### src/rtl/quickq_array_ctrl.sv
// rtl/quickq_array_ctrl.sv - sequencing controller for one QuickQ sorted-array level
module quickq_array_ctrl #(
    parameter int ARRAY_SIZE = 16,
    parameter int ADDR_W     = 8
) (
    input  logic              clk,
    input  logic              rst_n,
    input  logic              cmd_valid,
    input  logic              cmd_op,
    input  logic [31:0]       cmd_data,
    output logic              cmd_ready,
    output logic              rsp_valid,
    output logic [31:0]       rsp_data,
    output logic              rsp_err,
    output logic [7:0]        count,
    output logic              full,
    output logic              empty,
    output logic [ADDR_W-1:0] bram_addr,
    output logic              bram_we,
    output logic [31:0]       bram_wdata,
    input  logic [31:0]       bram_rdata,
    output logic [2:0]        vr_mode,
    output logic [31:0]       vr_reg_out,
    output logic [7:0]        vr_array_cnt_in,
    input  logic [31:0]       vr_bram_insert,
    input  logic [31:0]       vr_to_register,
    input  logic [7:0]        vr_array_cnt_out
);

    localparam logic [7:0] SIZE = 8'(ARRAY_SIZE);

    typedef enum logic [3:0] {
        IDLE, ENQ_RD, ENQ_CMP, ENQ_TAIL,
        DEQ_RD, DEQ_HEAD, DEQ_SH_RD, DEQ_SH_WR, DEQ_DONE, RSP
    } state_t;

    state_t      state, state_next;
    logic [7:0]  count_q, count_next;
    logic [7:0]  idx_q, idx_next;
    logic [31:0] reg_q, reg_next;
    logic [31:0] out_q, out_next;
    logic        err_q, err_next;

    function automatic logic [ADDR_W-1:0] addr_of(input logic [7:0] a);
        return ADDR_W'(a);
    endfunction

    always_ff @(posedge clk or negedge rst_n) begin
        if (!rst_n) begin
            state   <= IDLE;
            count_q <= '0;
            idx_q   <= '0;
            reg_q   <= '0;
            out_q   <= '0;
            err_q   <= 1'b0;
        end else begin
            state   <= state_next;
            count_q <= count_next;
            idx_q   <= idx_next;
            reg_q   <= reg_next;
            out_q   <= out_next;
            err_q   <= err_next;
        end
    end

    always_comb begin
        state_next = state;
        count_next = count_q;
        idx_next   = idx_q;
        reg_next   = reg_q;
        out_next   = out_q;
        err_next   = err_q;
        bram_addr  = '0;
        bram_we    = 1'b0;
        bram_wdata = '0;
        vr_mode    = 3'b000;
        case (state)
            IDLE: begin
                if (cmd_valid) begin
                    idx_next = '0;
                    out_next = '0;
                    err_next = 1'b0;
                    if (!cmd_op) begin
                        if (full) begin
                            err_next   = 1'b1;
                            state_next = RSP;
                        end else begin
                            reg_next   = cmd_data;
                            state_next = (count_q == 8'd0) ? ENQ_TAIL : ENQ_RD;
                        end
                    end else begin
                        if (empty) begin
                            err_next   = 1'b1;
                            state_next = RSP;
                        end else begin
                            state_next = DEQ_RD;
                        end
                    end
                end
            end
            ENQ_RD: begin
                bram_addr  = addr_of(idx_q);
                state_next = ENQ_CMP;
            end
            ENQ_CMP: begin
                // Smaller value stays in place, larger one rides on toward the tail
                vr_mode    = 3'b000;
                bram_addr  = addr_of(idx_q);
                bram_we    = 1'b1;
                bram_wdata = vr_bram_insert;
                reg_next   = vr_to_register;
                idx_next   = idx_q + 8'd1;
                state_next = (idx_q + 8'd1 == count_q) ? ENQ_TAIL : ENQ_RD;
            end
            ENQ_TAIL: begin
                vr_mode    = 3'b001;
                bram_addr  = addr_of(count_q);
                bram_we    = 1'b1;
                bram_wdata = reg_q;
                count_next = vr_array_cnt_out;
                state_next = RSP;
            end
            DEQ_RD: begin
                bram_addr  = '0;
                state_next = DEQ_HEAD;
            end
            DEQ_HEAD: begin
                vr_mode  = 3'b010;
                out_next = vr_to_register;
                if (count_q == 8'd1) begin
                    state_next = DEQ_DONE;
                end else begin
                    idx_next   = 8'd1;
                    state_next = DEQ_SH_RD;
                end
            end
            DEQ_SH_RD: begin
                bram_addr  = addr_of(idx_q);
                state_next = DEQ_SH_WR;
            end
            DEQ_SH_WR: begin
                bram_addr  = addr_of(idx_q - 8'd1);
                bram_we    = 1'b1;
                bram_wdata = bram_rdata;
                idx_next   = idx_q + 8'd1;
                state_next = (idx_q == count_q - 8'd1) ? DEQ_DONE : DEQ_SH_RD;
            end
            DEQ_DONE: begin
                vr_mode    = 3'b011;
                count_next = vr_array_cnt_out;
                state_next = RSP;
            end
            RSP: begin
                state_next = IDLE;
            end
            default: begin
                state_next = IDLE;
            end
        endcase
    end

    assign cmd_ready       = (state == IDLE);
    assign rsp_valid       = (state == RSP);
    assign rsp_data        = out_q;
    assign rsp_err         = err_q;
    assign count           = count_q;
    assign full            = (count_q == SIZE);
    assign empty           = (count_q == 8'd0);
    assign vr_reg_out      = reg_q;
    assign vr_array_cnt_in = count_q;

endmodule

### config.mk
export PLATFORM = ihp-sg13g2
export DESIGN_NAME = quickq_array_ctrl
export DESIGN_NICKNAME = d
export VERILOG_FILES = /design/src/rtl/quickq_array_ctrl.sv
export SDC_FILE = /design/constraint.sdc
export NUM_CORES = 1
export LEC_CHECK = 0
export ABC_AREA = 1
export BUFFER_PORTS_ARGS = -buffer_cell sg13g2_buf_2
export CORE_ASPECT_RATIO = 0.6
export CORE_UTILIZATION = 45
export CTS_CLUSTER_SIZE = 6
export DETAILED_ROUTE_END_ITERATION = 12
export PLACE_DENSITY = 0.77
export SLEW_MARGIN = 20
export SYNTH_ARGS = -nofsm -noshare
export SYNTH_HDL_FRONTEND = slang
export SYNTH_SLANG_ARGS = --single-unit
### constraint.sdc
create_clock -name clk -period 2.43 [get_ports clk]
set_input_delay 0.3645 -clock clk [delete_from_list [all_inputs] [get_ports clk]]
set_output_delay 0.3645 -clock clk [all_outputs]
set_load 0.03 [all_outputs]
---- Word level (Yosys, flattened, before mapping) ----
Cells that the tools add are included.
storage, ports and cells
  flip-flop bits (word level) ............. 85
  output and inout port bits .............. 129
  word-level logic and storage cells ...... 64
  bits of input ports ..................... 140
cells by class
  $add $sub $neg .......................... 3
  mux-type cells .......................... 25
  eq/ne operators ......................... 17
  reduce and logical (&&, ||, !) cells .... 13
operators by type and width
  operator               count
  $mux W32               4
  $pmux W32 S2           2
  $pmux W32 S3           1
  $pmux W8 S3            2
  $pmux W4 S8            1
  $mux W4                6
  $eq A4 B3 Y1 const B   4
  $eq A8 B8 Y1           2
  $mux W8                2
  $sub A8 B1 Y8 const B  2
  $add A8 B1 Y8 const B  1
  $eq A4 B2 Y1 const B   2
  $eq A4 B4 Y1 const B   2
  $eq A8 B1 Y1 const B   1
  $eq A8 B5 Y1 const B   1
  $logic_not A8 Y1       1
  $ne A2 B2 Y1 const B   4
  $pmux W2 S3            1
  $reduce_or A3 Y1       2
  $eq A4 B1 Y1 const B   1
  $logic_not A4 Y1       1
  $mux W1                4
  $mux W2                2
  $reduce_and A2 Y1      2
  other kinds (5)        7

---- Depth between registers and ports, before layout ----
  depth after elaboration ................. 6
  mapped depth ............................ 13
  mapped depth without buffers ............ 13

---- Least setup slack after synthesis ----
OpenSTA, ideal clock, no wires.
  path type ............................... reg2out
  from .................................... register state[1]
  to ...................................... output port bram_wdata[12]
  arrival ................................. 1.103 ns
  setup slack ............................. 0.962 ns
  data required time ...................... 2.066 ns
  stages on the path, launching flop included .. 8
  path buffers ............................ 3
  cells stage by stage .................... dfrbpq_1 inv_1 nor3_2 nand2_2 buf_2 buf_2 buf_1 o21ai_1
between the ends
  cells in the longest elaborated chain, start to end .. 2
  elaborated cells on any way between the ends .. 4
  those cells by class .................... 3 x eq/ne; 1 x mux
ends and longest elaborated chain
  element                                              line  text
  start, declared                                      37    state_t state, state_next;
  start signal, assigned                               57    state <= state_next;
  $eq A4 B3 Y1 / $eq A4 B2 Y1 (equally long branches)  77    case (state)
  $pmux W32 S3 (*)                                     77
  end, declared                                        20    output logic [31:0] bram_wdata,
Every way passes the cells marked *; elsewhere a longest branch is shown, timed or not.

---- Worst setup path after layout ----
  from .................................... register state[3]
  to ...................................... output port bram_wdata[16]
The elaborated chain is that of the path after synthesis.

==> metrics.yaml <==
logic_synthesis:
  ys_seq_area_share_pct: 45.7
  synth_nets: 821
  synth_warnings: 1
  postSynthCellCount: 681
  synth_area_um2: 9120
  ys_types: 26
  syn_avg_cell_area_um2: 13.4
  synth-seq-cells: 85
critical_path:
  startpoint_type: "register"
  crit_type: "register to primary output"
  worstPathArrival_ns: 1.89
  r2r_start: "state[2]$_DFFE_PN0P_"
  crit_required_ns: 2.07
  path_max_fanout: 8
  worst_r2r_path_depth: 11
  r2r_setup_slack_ns: 0.64
  endpoint_kind: "primary output"
  r2r-end: "idx_q[3]$_DFFE_PN0P_"
die:
  fp.dieW_um: 219
  io_pins: 269
  num_tap_cells: 0
  fp.coreArea_um2: 19400
  fp.dieH_um: 145
  dieArea_um2: 31800
  initial_core_util_pct: 47.0
  row_count: 28
sta:
  setup_ws_ns: 0.177
  relSlewSlack_pct: 82.9
  fin_crit_ns: 2.25
  fin_setup_tns_ns: 0
  worst_pin_slew_ns: 0.429
  finalMaxSlewViolations: 0
  rsz0062_at_grt: "no"
  finalHoldViolCount: 0
  whs_ns: 0.239
  fmax_mhz: 444
  fanout_violations: 1
  finalSetupViolCount: 0
  timing.final.crit_share_pct: 92.7
  fin_skew_ns: 0.00451
placement:
  dp_slack_ns: 0.531
  port_buffers: 267
  dp_hpwl_um: 23200
  place_congestion: 0.633
  place_inst: 967
layout:
  area_delta_synth_final_pct: 35.8
  final_cell_mix: "buf_2 (271), nand2_1 (123), o21ai_1 (115), inv_1 (110), dfrbpq_1 (85)"
  drive_gt1_share_pct: 32.5
  postLayoutCoreUtil_pct: 63.8
  antennaDiodeCount: 0
  nets: 1126
  instances_no_fill: 995
  final_common_cell: "buf_2"
clock_network:
  cts.sinks: 85
  tritoncts: "done"
  cts.root.buffer_cell: "buf_8"
  postCtsSetupRepairBufs: 0
  clk_path_buf_depth: 2
  cts_resized: 0
  clock_latency_ns: 0.29
  cts_hold_buf: 0
  path_clk_slew_ns: 0.03
  h-tree-depth: 4
  cts_buffers: 17
detailed_routing:
  vias_per_cell: 5.54
  dr_wl_metal4_um: 470
  ant_nets: 0
  avgRoutedWirePerCell_um: 27.3
  detail_route.first_pass.iterations: 4
  dr_total_vias: 5512
  metal2_length_um: 11800
  wl_um: 27200
  drtIter0Drc: 314
  drc: 0
  metal3_wirelength_um: 14800
hold_path:
  whs_endpoint: "count[4]$_DFFE_PN0P_"
  hold_path_class: "primary input to register"
  hp-start: "vr_array_cnt_out[4]"
  hold_path_depth: 3
global_routing:
  antenna_found_initial: 0
  groute.usage.overall_pct: 11.1
  grt_pass1_vias: 5745
  grt_max_degree: 17
  grt.overflow.total: 0
  grt_pass1_wl_um: 40400
status:
  violations: "max-fanout violations"
  run_status: "complete, but fails checks"
power_and_ir_drop:
  p_per_area_nw_per_um2: 598
  p_leak_nw: 517
  peakVddDrop_v: 0.0156
job:
  maxCapViolations: 0
[synthesized netlist by cell type (all sizes together)]
cell | n | area (µm²)
o21ai | 115 | 1040
nor3 | 3 | 34.5
nand3 | 21 | 191
a21oi | 44 | 399
nor2b | 6 | 68.9
mux2 | 3 | 54.4
inv | 104 | 575
nand4 | 1 | 10.9
nor2 | 69 | 555
and2 | 1 | 9.07
nand2 | 133 | 1000
a22oi | 44 | 477
and3 | 1 | 12.7
buf | 45 | 437
xnor2 | 4 | 58.1
a221oi | 1 | 14.5
tielo | 1 | 7.26
dfrbpq | 85 | 4160
[power breakdown]
part	internal (W)	total [W]	switching, W
logic	0.000969	0.00303	0.00206
clock network	0.000997	0.00145	0.000455
registers	0.00263	0.00291	0.000278
[worst max path at each step]
stage | to | cells past startpoint | startpoint
4_1_cts | bram_wdata[16] | 9 | state[3]$_DFFE_PN0P_
3_5_place_dp | bram_wdata[16] | 9 | state[3]$_DFFE_PN0P_
6_report | bram_wdata[16] | 9 | state[3]$_DFFE_PN0P_
3_3_place_gp | bram_wdata[12] | 9 | state[3]$_DFFE_PN0P_
5_1_grt | bram_wdata[14] | 9 | state[3]$_DFFE_PN0P_
2_1_floorplan | bram_wdata[12] | 7 | state[1]$_DFFE_PN0P_
[sequential cells by signal, indices dropped and copies added (netlist names)]
signal,flops
count,8
idx_q,8
rsp_data,32
rsp_err,1
state,4
vr_reg_out,32
[cells by family after synthesis]
family | after synthesis | synth area share (%)
AND/OR/NAND/NOR | 235 | 20.7
AO/OA/AOI/OAI | 204 | 21.2
buffers and inverters | 149 | 11.1
flip-flops | 85 | 45.7
XOR/XNOR | 4 | 0.637
multiplexers | 3 | 0.597
other | 1 | 0.0796
[through the flow]
stage	total power [W]	cell area (µm²)
floorplan	0.00485	9120
global placement	0.00589	11600
detailed placement	0.00593	11600
CTS	0.00739	12400
global route	0.00776	12400
finish	0.00740	12400
[per-layer routing]
metal / part of all wire [%] / GRT usage [%]
Metal5: 0.15 / 0
Metal3: 55 / 21.8
Metal2: 44 / 22.5
Metal4: 1.7 / 0
[worst max-delay path, stage by stage (launching register included)]
cell      delay (ns)
dfrbpq_1        0.24
nor2_2          0.12
inv_1           0.05
nor2_1          0.26
buf_1           0.28
buf_2           0.17
buf_1           0.17
a22oi_1         0.12
o21ai_1         0.06
buf_2           0.14
[layout make-up]
type / instances / area [µm²]
clock buffers: 17 / 749
clock inverters: 11 / 59.9
fillers: 1068 / 7030
inverters: 104 / 575
multi-input cells: 446 / 3930
flip-flops and latches: 85 / 4160
tie cells: 1 / 7.26
repair buffers: 331 / 2890
Note: power is estimated with default switching activity, not from simulation.
